File: config.mk
export PLATFORM = asap7
export DESIGN_NAME = fir_sample_sequencer
export DESIGN_NICKNAME = d
export VERILOG_FILES = /design/src/rtl/fir_pkg.sv /design/src/rtl/fir_sample_fifo.sv /design/src/rtl/fir_sample_sequencer.sv
export SDC_FILE = /design/constraint.sdc
export NUM_CORES = 1
export LEC_CHECK = 0
export ABC_AREA = 1
export BUFFER_PORTS_ARGS = -buffer_cell BUFx4_ASAP7_75t_R
export CAP_MARGIN = 40
export CORE_MARGIN = 1.5
export CORE_UTILIZATION = 45
export CORNER = BC
export CTS_CLUSTER_SIZE = 25
export DETAILED_ROUTE_END_ITERATION = 12
export PLACE_DENSITY = 0.67
export SLEW_MARGIN = 20
export SYNTH_ARGS = -nofsm -noshare
export SYNTH_HDL_FRONTEND = slang
export SYNTH_SLANG_ARGS = --single-unit
File: constraint.sdc
# times in ps, capacitances in fF
create_clock -name clk -period 430 [get_ports clk]
set_input_delay 86 -clock clk [delete_from_list [all_inputs] [get_ports clk]]
set_output_delay 86 -clock clk [all_outputs]
set_load 10 [all_outputs]
File: src/rtl/fir_pkg.sv
// Shared types and width helpers for the FIR input sequencer.
// No logic; state encoding and default geometry only.
// Imported by the sequencer top.
package fir_pkg;

    localparam int DATA_W     = 10;
    localparam int FIFO_DEPTH = 4;
    localparam int MAC_CYCLES = 4;

    typedef enum logic [1:0] {
        ST_IDLE  = 2'd0,
        ST_LOAD  = 2'd1,
        ST_ACCUM = 2'd2,
        ST_DONE  = 2'd3
    } fir_state_e;

    // A single-cycle MAC still needs a 1-bit tap index port
    function automatic int tap_w(input int n);
        return (n > 1) ? $clog2(n) : 1;
    endfunction

    localparam int TAP_W = tap_w(MAC_CYCLES);
    localparam int CNT_W = $clog2(FIFO_DEPTH) + 1;

endpackage

File: src/rtl/fir_sample_fifo.sv
// Register FIFO buffering input samples ahead of the delay chain.
// Latency: write visible at head one edge after push; pop is registered.
// Backpressure: push ignored when full, pop ignored when empty; flush empties it.
module fir_sample_fifo #(
    parameter int DATA_W = 10,
    parameter int DEPTH  = 4
) (
    input  logic                     clk,
    input  logic                     clr,
    input  logic                     flush_i,
    input  logic                     push_i,
    input  logic                     pop_i,
    input  logic [DATA_W-1:0]        wr_data_i,
    output logic [DATA_W-1:0]        rd_data_o,
    output logic [$clog2(DEPTH):0]   count_o,
    output logic                     full_o,
    output logic                     empty_o
);

    localparam int PTR_W = $clog2(DEPTH);

    logic [DATA_W-1:0] mem_q [DEPTH];
    logic [PTR_W-1:0]  wr_ptr_q;
    logic [PTR_W-1:0]  rd_ptr_q;
    logic [PTR_W:0]    cnt_q;
    logic              push_ok;
    logic              pop_ok;

    assign full_o    = (cnt_q == (PTR_W+1)'(DEPTH));
    assign empty_o   = (cnt_q == '0);
    assign push_ok   = push_i && !full_o && !flush_i;
    assign pop_ok    = pop_i && !empty_o && !flush_i;
    assign rd_data_o = mem_q[rd_ptr_q];
    assign count_o   = cnt_q;

    always_ff @(posedge clk) begin
        if (push_ok) begin
            mem_q[wr_ptr_q] <= wr_data_i;
        end
    end

    // Power-of-2 depth lets the pointers wrap by plain overflow
    always_ff @(posedge clk or posedge clr) begin
        if (clr) begin
            wr_ptr_q <= '0;
            rd_ptr_q <= '0;
            cnt_q    <= '0;
        end else if (flush_i) begin
            wr_ptr_q <= '0;
            rd_ptr_q <= '0;
            cnt_q    <= '0;
        end else begin
            if (push_ok) wr_ptr_q <= wr_ptr_q + 1'b1;
            if (pop_ok)  rd_ptr_q <= rd_ptr_q + 1'b1;
            case ({push_ok, pop_ok})
                2'b10:   cnt_q <= cnt_q + 1'b1;
                2'b01:   cnt_q <= cnt_q - 1'b1;
                default: cnt_q <= cnt_q;
            endcase
        end
    end

endmodule

File: src/rtl/fir_sample_sequencer.sv
// Input stage of the FIR datapath: buffers samples, loads the delay chain, steps taps.
// Latency: sample pushed at edge E0 into an idle block shows on ld_d after edge E1.
// Backpressure: in_ready low when the FIFO is full or flush is asserted.
module fir_sample_sequencer #(
    parameter int DATA_W     = fir_pkg::DATA_W,
    parameter int FIFO_DEPTH = fir_pkg::FIFO_DEPTH,
    parameter int MAC_CYCLES = fir_pkg::MAC_CYCLES
) (
    input  logic                                    clk,
    input  logic                                    clr,
    input  logic                                    flush,
    input  logic [DATA_W-1:0]                       in_data,
    input  logic                                    in_valid,
    output logic                                    in_ready,
    output logic                                    ld_d,
    output logic [DATA_W-1:0]                       delay_in,
    output logic                                    tap_en,
    output logic [fir_pkg::tap_w(MAC_CYCLES)-1:0]   tap_idx,
    output logic                                    frame_done,
    output logic [$clog2(FIFO_DEPTH):0]             fifo_count
);

    import fir_pkg::*;

    localparam int              TW       = tap_w(MAC_CYCLES);
    localparam logic [TW-1:0]   TAP_LAST = TW'(MAC_CYCLES - 1);

    fir_state_e         state_q, state_d;
    logic [TW-1:0]      tap_q, tap_d;
    logic               load_q, load_d;
    logic [DATA_W-1:0]  delay_q, delay_d;
    logic               push;
    logic               pop;
    logic               fifo_full;
    logic               fifo_empty;
    logic [DATA_W-1:0]  fifo_head;

    assign in_ready = !fifo_full && !flush;
    assign push     = in_valid && in_ready;

    fir_sample_fifo #(
        .DATA_W (DATA_W),
        .DEPTH  (FIFO_DEPTH)
    ) u_fifo (
        .clk       (clk),
        .clr       (clr),
        .flush_i   (flush),
        .push_i    (push),
        .pop_i     (pop),
        .wr_data_i (in_data),
        .rd_data_o (fifo_head),
        .count_o   (fifo_count),
        .full_o    (fifo_full),
        .empty_o   (fifo_empty)
    );

    always_comb begin
        state_d = state_q;
        tap_d   = tap_q;
        pop     = 1'b0;
        if (flush) begin
            state_d = ST_IDLE;
            tap_d   = '0;
        end else begin
            case (state_q)
                ST_IDLE: begin
                    if (!fifo_empty) begin
                        state_d = ST_LOAD;
                        pop     = 1'b1;
                    end
                end
                ST_LOAD: begin
                    state_d = ST_ACCUM;
                    tap_d   = '0;
                end
                ST_ACCUM: begin
                    if (tap_q == TAP_LAST) begin
                        state_d = ST_DONE;
                        tap_d   = '0;
                    end else begin
                        tap_d = tap_q + 1'b1;
                    end
                end
                ST_DONE: begin
                    if (!fifo_empty) begin
                        state_d = ST_LOAD;
                        pop     = 1'b1;
                    end else begin
                        state_d = ST_IDLE;
                    end
                end
                default: state_d = ST_IDLE;
            endcase
        end
        load_d  = (state_d == ST_LOAD);
        // delay_in keeps the last loaded sample; ld_d qualifies it downstream
        delay_d = pop ? fifo_head : delay_q;
    end

    always_ff @(posedge clk or posedge clr) begin
        if (clr) begin
            state_q <= ST_IDLE;
            tap_q   <= '0;
            load_q  <= 1'b0;
            delay_q <= '0;
        end else begin
            state_q <= state_d;
            tap_q   <= tap_d;
            load_q  <= load_d;
            delay_q <= delay_d;
        end
    end

    assign ld_d       = load_q;
    assign delay_in   = delay_q;
    assign tap_en     = (state_q == ST_ACCUM);
    assign tap_idx    = tap_q;
    assign frame_done = (state_q == ST_DONE);

endmodule

# Yosys cells after proc, flatten, opt, wreduce, memory -nomap -nowiden
# Memories as Yosys holds them, arrays and structs flattened. A register that Yosys moved wholly into a read port is not among the register bits.
# Cells that the tools add are included.
[word_totals] memories=1 mem_bits_rw=40 in_bits=14 regBits=12 word_cells=55 out_inout_bits=19
[mem_list] memory="u_fifo.mem_q" depth=4 width=10 rd=1 rd_ports_with_merged_regs=1 wr=1 line="fir_sample_fifo.sv:22" text="logic [DATA_W-1:0] mem_q [DEPTH];"
[classes] n_eq_ne=8 muxes=19 add_sub_neg=5 reduce_logical=16
[op_table] cell="$mux W2" n=9
[op_table] cell="$eq A2 B2 Y1 const B" n=4
[op_table] cell="$pmux W2 S4" n=1
[op_table] cell="$add A2 B1 Y2 const B" n=3
[op_table] cell="$eq A2 B1 Y1 const B" n=3
[op_table] cell="$logic_and A1 B1 Y1" n=6
[op_table] cell="$mux W1" n=6
[op_table] cell="$pmux W3 S2" n=1
[op_table] cell="$reduce_bool A3 Y1" n=2
[op_table] cell="$pmux W2 S2" n=1
[op_table] cell="$reduce_bool A2 Y1" n=2
[op_table] cell="$add A3 B1 Y3 const B" n=1
[op_table] cell="$eq A3 B3 Y1 const B" n=1
[op_table] cell="$logic_not A1 Y1" n=3
[op_table] cell="$logic_not A3 Y1" n=1
[op_table] cell="$mux W3" n=1
[op_table] cell="$sub A3 B1 Y3 const B" n=1
[op_table] cell="$logic_not A2 Y1" n=1
[op_table] cell="$reduce_or A2 Y1" n=1

# Logic depth before layout (Yosys ltp)
# Gate-level depths: netlist of run 1.
[logic_depth] ltp_word=9 depth_mapped=9 mapped_depth_nobuf=8

# By module
# Synthesis of run 1 repeated with hierarchy kept, for this count alone.
[hier_totals] cells_unflattened=335 hier_area_um2=46.729
[modules_own_cells] mod="fir_sample_fifo" instances=1 cells_each=250 area_per_inst_um2=33.228
[modules_own_cells] mod="fir_sample_sequencer" instances=1 cells_each=85 area_per_inst_um2=13.501

# Worst setup path before layout of run 1
# OpenSTA, ideal clock, no wires.
[synth_timing] path_type="input port to output port" startpoint="input port flush" endpoint="output port in_ready" path_buffers=1 t_arrival_ps=151.6 path_slack_ps=192.4 path_stages=4 cell_sequence="INVx3 -> BUFx12f -> OAI21x1 -> INVx1"
[synth_between] elab_chain_cells=2
[synth_rtl] element="from (decl)" line="fir_sample_sequencer.sv:11" text="input logic flush,"
[synth_rtl] element="$logic_not A1 Y1" line="fir_sample_sequencer.sv:38" text="assign in_ready = !fifo_full && !flush;"
[synth_rtl] element="$logic_and A1 B1 Y1" line="fir_sample_sequencer.sv:38"
[synth_rtl] element="to (decl)" line="fir_sample_sequencer.sv:14" text="output logic in_ready,"
# Every way passes these cells.

# Worst setup path in the final report of run 1
[layout_timing] startpoint="register u_fifo.cnt_q[0] (netlist: u_fifo.count_o[0])" endpoint="output port in_ready"
[layout_between] elab_chain_cells=3
[layout_rtl] element="from (decl)" line="fir_sample_fifo.sv:25" text="logic [PTR_W:0] cnt_q;"
[layout_rtl] element="from (signal assigned)" line="fir_sample_fifo.sv:56" text="2'b10: cnt_q <= cnt_q + 1'b1;"
[layout_rtl] element="from (signal assigned)" line="fir_sample_fifo.sv:57" text="2'b01: cnt_q <= cnt_q - 1'b1;"
[layout_rtl] element="from (signal assigned)" line="fir_sample_fifo.sv:58" text="default: cnt_q <= cnt_q;"
[layout_rtl] element="$eq A3 B3 Y1" line="fir_sample_fifo.sv:29" text="assign full_o = (cnt_q == (PTR_W+1)'(DEPTH));"
[layout_rtl] element="$logic_not A1 Y1" line="fir_sample_sequencer.sv:38"
[layout_rtl] element="$logic_and A1 B1 Y1" line="fir_sample_sequencer.sv:38"
# Every way passes these cells.

==> run summary, run 1 <==
* **result of the run** finished clean
* **CTS tree** built
* **required time reported for the critical path endpoint** 344 ps
* **pins over their slew limit** 0
* **placement-stage cell area** 47.14 µm²
* **share of synthesized registers carrying an async set or reset** 35.48%
* **number of synthesized register bits** 62
* **Pwr Density** 23490 mW/mm²
* **first-iteration detailed-routing DRC count** 93
* **Largest delay share family, worst path** flip-flops
* **critical path peak fanout** 5
* **drt via density** 6.173
* **number of cell rows** 35
* **average cell area after synthesis** 0.1421 µm²
* **antenna violation net count after detailed routing** 0
* **Die Footprint** 163.7 µm²
* **final critical-path required period** 276.4 ps
* **CTS HTree Levels** 3
* **number of warnings reported in the yosys synthesis log** 1
* **count leader, synth** AO21x1_ASAP7_75t_R
* **maximum vdd drop** 6.614 mV
* **average wire length per cell after detail routing** 1.690 µm
* **clock slew seen by the registers of the worst setup and hold paths** 22 ps
* **Crit path arrival time** 190 ps
* **post-CTS repair timing setup buffer count** 0
* **unrepaired setup endpoints after global routing** no
* **global-route wire length before repair** 1.203 mm
* **library cell contributing the largest single delay on the critical path** DFFASRHQNx1_ASAP7_75t_R
* **total clock buffers created by CTS** 9
* **height of the die** 12.80 µm
* **delay of the slowest cell on the worst path** 68 ps
* **category of the critical setup timing path** flop to primary output
* **sequence of cells on the critical path** NAND2x2 > OAI21x1 > INVx1 > BUFx4
* **final count of negative-setup-slack endpoints** 0
* **maximum achievable frequency** 3618 MHz
* **layout net count** 362
* **overall power after layout** 1.150 mW
* **type of the worst min-delay path** flop to flop
* **headroom to the max-slew limit** 57.52%
* **max-capacitance violation count** 0
* **proportion of layout cells with a drive suffix above 1** 32.01%
* **synth cell count leaders** AO21x1_ASAP7_75t_R, NOR2x1_ASAP7_75t_R, DFFHQNx1_ASAP7_75t_R
* **Area contributors post-synth** DFFHQNx1_ASAP7_75t_R, DFFASRHQNx1_ASAP7_75t_R, AO21x1_ASAP7_75t_R, NOR2x1_ASAP7_75t_R, AO21x2_ASAP7_75t_R
* **part of the Yosys area used for sequential elements** 46.32%
* **via count** 2611
* **number of unique standard cell types used by synthesis** 28
* **initial cell density of the core** 46.76%
* **Max Root-Sink Buffers** 2
* **setup skew after layout** 3.357 ps
* **Post-synth top flop** DFFHQNx1_ASAP7_75t_R
* **cell type with the highest aggregate area in the netlist** DFFHQNx1_ASAP7_75t_R
* **type of origin of the critical path** flop
* **later-pin clock latency in the skew report** 45 ps
* **number of input and output port buffers inserted** 32
* **total negative slack** 0 ps
* **number of instances in the synthesized netlist** 304
* **post-detailed-routing wire length** 715 µm
* **post-detail-place hpwl** 490.1 µm
* **GR Overflow Total** 0
* **first-pass iteration count of the detailed router** 3
* **static leakage power** 25.80 nW
* **weighted congestion reported at the end of routability-driven placement** 0.5076
* **Setup crit end kind** primary output
* **area of the placeable core** 92.36 µm²
* **clock sinks** 62
* **Syn Std Cell Area** 43.19 µm²
* **pin count of the biggest net entering global routing** 23
* **cell chosen for the clock root** BUFx2_ASAP7_75t_R
* **Post-CTS Hold Fix Bufs** 0
* **post-cts repair resize count** 0
* **gr usage total** 5.656%
* **final worst path period share** 64.27%
* **final non-filler cell area** 48.95 µm²
* **count of antenna diodes in the layout** 0
* **number of remaining DRC errors** 0
* **share of Yosys cell area claimed by the top area cell type** 27.01%
* **number of hold violations in the final report** 0
* **number of buffers and inverters on the critical path** 2
* **boundary pin count** 33
* **actual slew at the worst max-slew pin** 135.9 ps
* **area growth from synthesis to final layout** 13.34%
* **via count of the first global-routing pass** 2481
* **die width** 12.80 µm
==> worst paths after layout <==
kind	slack [ps]	startpoint	cells past startpoint	to
worst max register to register	170	u_fifo.rd_ptr_q[0]	5	delay_in[3]
min in group asynchronous	75	clr	2	ld_d
max in group asynchronous	329	clr	2	state_q[1]
worst min register to register	38	delay_in[2]	1	delay_in[2]
worst max-delay path	154	u_fifo.count_o[0]	4	in_ready
worst min-delay path	38	delay_in[2]	1	delay_in[2]
==> power by group <==
| part | switching, mW | leakage, nW | internal (mW) | total, mW |
|---|---|---|---|---|
| combinational | 0.275 | 16.1 | 0.244 | 0.519 |
| clock | 0.0793 | 1.42 | 0.0947 | 0.174 |
| sequential | 0.0940 | 8.27 | 0.363 | 0.457 |
==> layout by cell type (no fill, tap or decap) <==
cell type                netlist  routed
BUFx24_ASAP7_75t_R             0       1
BUFx12_ASAP7_75t_R             0       1
OAI22x1_ASAP7_75t_R            1       1
AND3x1_ASAP7_75t_R             1       1
TIEHIx1_ASAP7_75t_R            1      22
OA21x2_ASAP7_75t_R             5       5
BUFx4_ASAP7_75t_R              0      33
AND3x4_ASAP7_75t_R             4       4
NOR3x1_ASAP7_75t_R             1       1
NAND3x2_ASAP7_75t_R            1       1
BUFx2_ASAP7_75t_R              8      10
XNOR2x2_ASAP7_75t_R            1       1
INVx3_ASAP7_75t_R              2       3
NAND3x1_ASAP7_75t_R            3       3
XOR2x2_ASAP7_75t_R             1       1
AO21x1_ASAP7_75t_R            56      56
AOI21x1_ASAP7_75t_R            1       1
DFFHQNx1_ASAP7_75t_R          40      40
DFFASRHQNx1_ASAP7_75t_R       22      22
NAND2x2_ASAP7_75t_R            3       3
NOR2x2_ASAP7_75t_R             4       4
NAND2x1_ASAP7_75t_R            2       2
BUFx4f_ASAP7_75t_R             0       2
AO32x1_ASAP7_75t_R             2       2
NOR2x1_ASAP7_75t_R            47      47
INVx1_ASAP7_75t_R             27      27
AO21x2_ASAP7_75t_R            39      39
OAI21x1_ASAP7_75t_R           15      15
AND2x2_ASAP7_75t_R             5       5
==> layout make-up <==
cell class                 count  area [µm²]
tie                           22      0.9623
inverter                      29       1.327
multi-input combinational    192       19.54
fill                         530       43.42
clock buffer                  15       1.735
sequential                    62       20.00
timing repair buffer          32       3.266
clock inverter                 1     0.07290
tap                           70       2.041
==> registers in the layout, indices dropped and copies added, names as in the netlist <==
signal and count:
tap_idx 2, u_fifo.mem_q 40, ld_d 1, u_fifo.wr_ptr_q 2, delay_in 10, u_fifo.rd_ptr_q 2, u_fifo.count_o 3, state_q 2
==> per-layer routing <==
layer / GRT usage [%] / vias to the layer above / wire length, µm
M6: 0 / 0 / 0
M3: 10.24 / 106 / 319
M7: 0 / - / 0
M1: - / 1064 / -
M2: 13.63 / 1417 / 323
M4: 1.886 / 24 / 50
M5: 2.089 / 0 / 22
==> cell families after synthesis <==
| kind of cell | synth area share, % |
|---|---|
| AND/OR/NAND/NOR | 17.56 |
| flip-flops | 46.32 |
| AO/OA/AOI/OAI | 26.94 |
| XOR/XNOR | 0.7427 |
| buffers and inverters | 8.339 |
| other | 0.1013 |
==> per-stage QoR <==
stage | instances | util (%) | setup slack, ps | hold WS, ps
2_1_floorplan | 325 | - | 192.4 | 36.88
3_3_place_gp | 407 | 51.03 | 167.7 | 38.41
3_5_place_dp | 407 | 51.03 | 164.7 | 38.38
4_1_cts | 423 | 52.99 | 153.7 | 38.38
5_1_grt | 423 | 52.99 | 147.6 | 39.62
6_report | 423 | 52.99 | 153.6 | 38.04
Note: power is estimated with default switching activity, not from simulation.
==> run 2: changes to the inputs <==
--- a/config.mk
+++ b/config.mk
@@ -13,7 +13,7 @@
 export CORNER = BC
 export CTS_CLUSTER_SIZE = 25
 export DETAILED_ROUTE_END_ITERATION = 12
-export PLACE_DENSITY = 0.67
+export PLACE_DENSITY = 0.7
 export SLEW_MARGIN = 20
 export SYNTH_ARGS = -nofsm -noshare
 export SYNTH_HDL_FRONTEND = slang
==> constraint.sdc (replaced) <==
# times in ps, capacitances in fF
create_clock -name clk -period 240 [get_ports clk]
set_input_delay 48 -clock clk [delete_from_list [all_inputs] [get_ports clk]]
set_output_delay 48 -clock clk [all_outputs]
set_load 10 [all_outputs]
==> run summary, run 2 (synthesis results as in run 1) <==
* **result of the run** finished clean
* **category of the critical setup timing path** flop to primary output
* **die width** 12.80 µm, unchanged
* **register share of total power** 35.8%, -3.9 points
* **cell chosen for the clock root** BUFx2_ASAP7_75t_R
* **static leakage power** 27.40 nW, +6.2%
* **final worst path period share** 95.76%
* **fill cell total of the finished layout** 480, -9.4%
* **global-route wire length before repair** 1.163 mm, -3.3%
* **maximum vdd drop** 14.75 mV, +120%
* **weighted congestion reported at the end of routability-driven placement** 0.5196, +2.4%
* **proportion of layout cells with a drive suffix above 1** 33.52%, +1.5 points
* **post-cts repair resize count** 0, unchanged
* **boundary pin count** 33, unchanged
* **clock share of power** 18.8%, +3.7 points
* **power share of the combinational group** 45.4%, +0.3 points
* **area growth from synthesis to final layout** 16.58%
* **number of input and output port buffers inserted** 32, unchanged
* **number of remaining DRC errors** 0, unchanged
* **layout net count** 370, +2.2%
* **height of the die** 12.80 µm, unchanged
* **Post-CTS Hold Fix Bufs** 0, unchanged
* **CTS HTree Levels** 3, unchanged
* **Max Root-Sink Buffers** 2, unchanged
* **overall power after layout** 2.188 mW, +90%
* **initial cell density of the core** 46.76%, unchanged
* **number of hold violations in the final report** 0, unchanged
* **CTS tree** built
* **footprint of the multi-input gates** 19.54 µm², unchanged
* **first-pass iteration count of the detailed router** 2, -1
* **Pwr Density** 43470 mW/mm², +85%
* **first-iteration detailed-routing DRC count** 81, -13%
* **type of the worst min-delay path** input port to flop
* **maximum achievable frequency** 4351 MHz
* **area of the placeable core** 92.36 µm², unchanged
* **post-detail-place hpwl** 483 µm, -1.4%
* **clock slew seen by the registers of the worst setup and hold paths** 25 ps, +3 ps
* **antenna violation net count after detailed routing** 0, unchanged
* **setup skew after layout** 3.687 ps, +0.3302 ps
* **Crit path arrival time** 182 ps, -9 ps
* **via count of the first global-routing pass** 2498, +0.69%
* **most common cell after layout, fill and taps aside** AO21x1_ASAP7_75t_R
* **type of origin of the critical path** flop
* **headroom to the max-slew limit** 57.30%, -0.22 points
* **clock sinks** 62, unchanged
* **GR Overflow Total** 0, unchanged
* **gr usage total** 5.510%, -0.15 points
* **final count of negative-setup-slack endpoints** 0, unchanged
* **critical path peak fanout** 6, +1
* **total negative slack** 0 ps, unchanged
* **pin count of the biggest net entering global routing** 23, unchanged
* **largest register by flop count** u_fifo.mem_q
* **average wire length per cell after detail routing** 1.640 µm, -3.0%
* **unrepaired setup endpoints after global routing** no
* **required time reported for the critical path endpoint** 192 ps, -152 ps
* **via count** 2675, +2.5%
* **max reg flops** 40, unchanged
* **number of cell rows** 35, unchanged
* **post-detailed-routing wire length** 707 µm, -1.1%
* **cell-internal power** 1.368 mW, +95%
* **final critical-path required period** 229.8 ps
* **later-pin clock latency in the skew report** 46 ps, about the same
* **power dissipated by switching net loads** 0.8201 mW, +83%
* **pins over their slew limit** 0, unchanged
* **Die Footprint** 163.7 µm², unchanged
* **total clock buffers created by CTS** 9, unchanged
* **highest-count cells in the layout ignoring fill and taps** AO21x1_ASAP7_75t_R, NOR2x1_ASAP7_75t_R, DFFHQNx1_ASAP7_75t_R
* **switching power share of the total** 37.47%, -1.5 points
* **Setup crit end kind** primary output
* **sequential cell area in the final layout** 20.00 µm², unchanged
* **count of antenna diodes in the layout** 0, unchanged
* **actual slew at the worst max-slew pin** 136.6 ps, +0.7090 ps
* **drt via density** 6.206, +0.55%
* **max-capacitance violation count** 0, unchanged
==> run 2: cell count changes in the layout (fill, tap and decap cells not counted), sizes merged <==
cell  delta
BUF      +7
INV      +1
==> run 2: worst paths after layout <==
check                      cells after the start  slack (ps)                 to              start
setup reg to reg                               8          43  u_fifo.count_o[2]  u_fifo.count_o[2]
max in group asynchronous                      2         178        delay_in[7]                clr
hold / removal                                 2          14         state_q[1]              flush
setup / recovery                               3          10           in_ready  u_fifo.count_o[2]
min in group asynchronous                      2          35        delay_in[1]                clr
hold reg to reg                                1          38        delay_in[1]        delay_in[1]
==> run 2: timing repair <==
action	in CTS	in global routing
endpoints found under the hold margin	0	0
setup buffers	1	2
setup endpoints to repair	1	1
==> run 2: metrics by stage <==
step / hold WS [ps] / cells / util (%) / worst slack [ps] / instance area [µm²]
global route: 10.48 / 431 / 54.51 / 3.289 / 50.34
CTS: 12.30 / 429 / 54.25 / 1.128 / 50.11
global placement: 38.09 / 412 / 51.51 / 37.19 / 47.57
floorplan: 36.88 / 325 / - / 45.60 / 44.10
finish: 13.54 / 431 / 54.51 / 10.17 / 50.34
detailed placement: 38.33 / 412 / 51.51 / 36.37 / 47.57
==> run 2: power by group through the flow <==
stage	logic [mW]	registers (mW)	clock network [mW]
after floorplan	0.862	0.780	0
after global placement	0.965	0.811	0
after detailed placement	0.971	0.812	0
after CTS	0.984	0.791	0.413
after global routing	1.04	0.795	0.427
final	0.994	0.783	0.412
==> run 2: area by class of cell <==
cell class | count | area share [%]
Sequential cell | 62 | 39.73
Tap cell | 70 | 4.054
Timing Repair Buffer | 40 | 7.993
Inverter | 29 | 2.635
Multi-Input combinational cell | 192 | 38.81
Clock buffer | 14 | 4.576
Tie cell | 22 | 1.911
Clock inverter | 2 | 0.2896
==> run 2: critical path: stages, from the launching register on <==
cell and delay [ps]:
DFFASRHQNx1_ASAP7_75t_R 71, OAI21x1_ASAP7_75t_R 28, INVx1_ASAP7_75t_R 9, BUFx4_ASAP7_75t_R 26
==> run 2: metal layers <==
metal  up-vias  track usage (%)  wire length, µm
M7           -                0                0
M4          22            1.838               56
M5           0            2.213               23
M6           0                0                0
M2        1445            13.30              316
M1        1080                -                -
M3         128            9.819              311
==> run 3: changes to the inputs <==
--- a/config.mk
+++ b/config.mk
@@ -8,12 +8,16 @@
 export ABC_AREA = 1
 export BUFFER_PORTS_ARGS = -buffer_cell BUFx4_ASAP7_75t_R
 export CAP_MARGIN = 40
+export CELL_PAD_IN_SITES_DETAIL_PLACEMENT = 1
+export CELL_PAD_IN_SITES_GLOBAL_PLACEMENT = 1
+export CORE_ASPECT_RATIO = 0.9
 export CORE_MARGIN = 1.5
-export CORE_UTILIZATION = 45
+export CORE_UTILIZATION = 43
 export CORNER = BC
 export CTS_CLUSTER_SIZE = 25
 export DETAILED_ROUTE_END_ITERATION = 12
-export PLACE_DENSITY = 0.7
+export PLACE_DENSITY = 0.79
+export RECOVER_POWER = 100
 export SLEW_MARGIN = 20
 export SYNTH_ARGS = -nofsm -noshare
 export SYNTH_HDL_FRONTEND = slang
==> run summary, run 3 (synthesis results as in run 1) <==
* **Pwr Density** 41580 mW/mm², -4.3%
* **power dissipated by switching net loads** 0.8156 mW, -0.55%
* **final worst path period share** 94.68%, -1.1 points
* **initial cell density of the core** 44.68%, -2.1 points
* **area of the placeable core** 96.67 µm², +4.7%
* **headroom to the max-slew limit** 55.93%, -1.4 points
* **power share of the combinational group** 47.4%, +2.0 points
* **Largest delay share family, worst path** flip-flops
* **cell chosen for the clock root** BUFx2_ASAP7_75t_R
* **Reg-to-Reg Start** u_fifo.count_o[1]
* **count of antenna diodes in the layout** 0, unchanged
* **post-cts repair resize count** 0, unchanged
* **post-route setup slack** 12.77 ps, +2.601 ps
* **weighted congestion reported at the end of routability-driven placement** 0.5207, +0.21%
* **actual slew at the worst max-slew pin** 141.0 ps, +4.387 ps
* **cell-internal power** 1.184 mW, -13%
* **total clock buffers created by CTS** 9, unchanged
* **required time reported for the critical path endpoint** 192 ps, about the same
* **worst reg2reg path endpoint** u_fifo.count_o[2]
* **result of the run** finished clean
* **max-capacitance violation count** 0, unchanged
* **Crit path arrival time** 179 ps, -3 ps
* **final worst hold slack** 13.16 ps, -0.3860 ps
* **later-pin clock latency in the skew report** 46 ps, about the same
* **largest register by flop count** u_fifo.mem_q
* **final critical-path required period** 227.2 ps, -2.601 ps
* **worst hold endpoint** state_q[1]
* **clock share of power** 13.4%, -5.4 points
* **max reg flops** 40, unchanged
* **Die Footprint** 169.6 µm², +3.6%
* **static leakage power** 25.07 nW, -8.5%
* **wire length on M4** 57 µm, +1.8%
* **min-delay src** flush
* **library cell contributing the largest single delay on the critical path** DFFASRHQNx1_ASAP7_75t_R
* **height of the die** 12.51 µm, -2.3%
* **critical path peak fanout** 6, unchanged
* **antenna violation net count after detailed routing** 0, unchanged
* **average wire length per cell after detail routing** 1.815 µm, +11%
* **fill cell total of the finished layout** 646, +35%
* **type of the worst min-delay path** input port to flop
* **sequence of cells on the critical path** OAI21x1 > INVx1 > BUFx4
* **setup skew after layout** 4.561 ps, +0.8744 ps
* **Max Root-Sink Buffers** 2, unchanged
* **most common cell after layout, fill and taps aside** AO21x1_ASAP7_75t_R
* **wl on M2** 356 µm, +13%
* **die width** 13.56 µm, +6.0%
* **CTS HTree Levels** 3, unchanged
* **clock slew seen by the registers of the worst setup and hold paths** 26 ps, about the same
* **register share of total power** 39.3%, +3.5 points
* **delay of the slowest cell on the worst path** 73 ps, about the same
* **area growth from synthesis to final layout** 11.34%
* **Setup crit end kind** primary output
* **non-filler instance count after layout** 428, -0.70%
* **global-route wire length before repair** 1.258 mm, +8.2%
* **number of buffers and inverters on the critical path** 2, unchanged
* **cell count of the worst hold path** 2, unchanged
* **total negative slack** 0 ps, unchanged
* **via count of the first global-routing pass** 2618, +4.8%
* **maximum vdd drop** 12.35 mV, -16%
* **number of input and output port buffers inserted** 32, unchanged
* **post-detail-place hpwl** 541.5 µm, +12%
* **pins over their slew limit** 0, unchanged
* **overall power after layout** 1.999 mW, -8.6%
* **footprint of the multi-input gates** 18.95 µm², -3.0%
* **number of remaining DRC errors** 0, unchanged
* **# placed instances** 410, -0.49%
* **final count of negative-setup-slack endpoints** 0, unchanged
* **layout net count** 369, -0.27%
* **pin count of the biggest net entering global routing** 23, unchanged
* **type of origin of the critical path** flop
* **gr usage total** 5.837%, +0.33 points
* **category of the critical setup timing path** flop to primary output
* **drt via density** 6.329, +2.0%
* **first-iteration detailed-routing DRC count** 58, -28%
* **first-pass iteration count of the detailed router** 3, +1
* **post-detailed-routing wire length** 777 µm, +9.9%
* **M3 routed WL** 338 µm, +8.7%
* **clock sinks** 62, unchanged
* **switching power share of the total** 40.80%, +3.3 points
* **number of cell rows** 34, -2.9%
* **proportion of layout cells with a drive suffix above 1** 32.50%, -1.0 points
* **via count** 2709, +1.3%
* **highest-count cells in the layout ignoring fill and taps** AO21x1_ASAP7_75t_R, NOR2x1_ASAP7_75t_R, DFFHQNx1_ASAP7_75t_R
* **GR Overflow Total** 0, unchanged
* **pre-CTS setup slack** 33.38 ps, -2.986 ps
* **boundary pin count** 33, unchanged
* **unrepaired setup endpoints after global routing** no
* **CTS tree** built
* **maximum achievable frequency** 4401 MHz, +1.1%
* **sequential cell area in the final layout** 20.00 µm², unchanged
* **depth of the worst register-to-register path** 9, +1
* **R2R Setup Slk** 20 ps, -22 ps
* **number of hold violations in the final report** 0, unchanged
-- run 3: worst register-to-register path, stage delays in order (launching register included) --
cell                     delay [ps]
DFFASRHQNx1_ASAP7_75t_R          53
BUFx2_ASAP7_75t_R                27
NAND3x2_ASAP7_75t_R              20
INVx1_ASAP7_75t_R                11
NOR2x1_ASAP7_75t_R               23
NAND2x2_ASAP7_75t_R              11
NAND2x1_ASAP7_75t_R              20
OAI21x1_ASAP7_75t_R              16
AND2x2_ASAP7_75t_R               21
NOR2x2_ASAP7_75t_R                7
-- run 3: through the flow --
stage	utilization, %	instance area, µm²
floorplan	-	44.10
global placement	49.16	47.52
detailed placement	49.16	47.52
CTS	50.91	49.21
global route	49.74	48.08
finish	49.74	48.08
-- run 3: area by class of cell --
cell class / count / area share (%)
tie cells: 22 / 2.001
well taps: 68 / 4.124
clock inverters: 4 / 0.6974
multi-input cells: 192 / 39.42
flip-flops and latches: 62 / 41.60
inverters: 29 / 2.759
repair buffers: 39 / 6.944
clock buffers: 12 / 2.456
-- run 3: what timing repair did --
| action | CTS | global route |
|---|---|---|
| hold buffers | 0 | 0 |
| endpoints found under the setup margin | 1 | 0 |
| setup buffers | 2 | 0 |
-- run 3: routing by layer --
layer / GRT usage, % / vias to the layer above / share of wire, %
M1: - / 1078 / -
M2: 14.20 / 1486 / 46
M3: 10.47 / 124 / 44
M4: 1.883 / 21 / 7.3
M5: 2.113 / 0 / 3.1
M6: 0 / 0 / 0
M7: 0 / - / 0
-- run 3: power by group through the flow --
stage	clock network [mW]	registers, mW	logic (mW)
after floorplan	0	0.780	0.862
after global placement	0	0.811	0.971
after detailed placement	0	0.813	0.980
after CTS	0.272	0.787	1.00
after global routing	0.285	0.797	0.988
final	0.268	0.785	0.947
-- run 3: worst max path at each step --
stage / start / to / depth (start not counted)
after floorplan: state_q[0] / u_fifo.count_o[2] / 8
after global placement: flush / u_fifo.count_o[2] / 9
after detailed placement: flush / u_fifo.count_o[2] / 9
after CTS: u_fifo.count_o[2] / in_ready / 3
after global routing: u_fifo.count_o[2] / in_ready / 3
final: u_fifo.count_o[2] / in_ready / 3
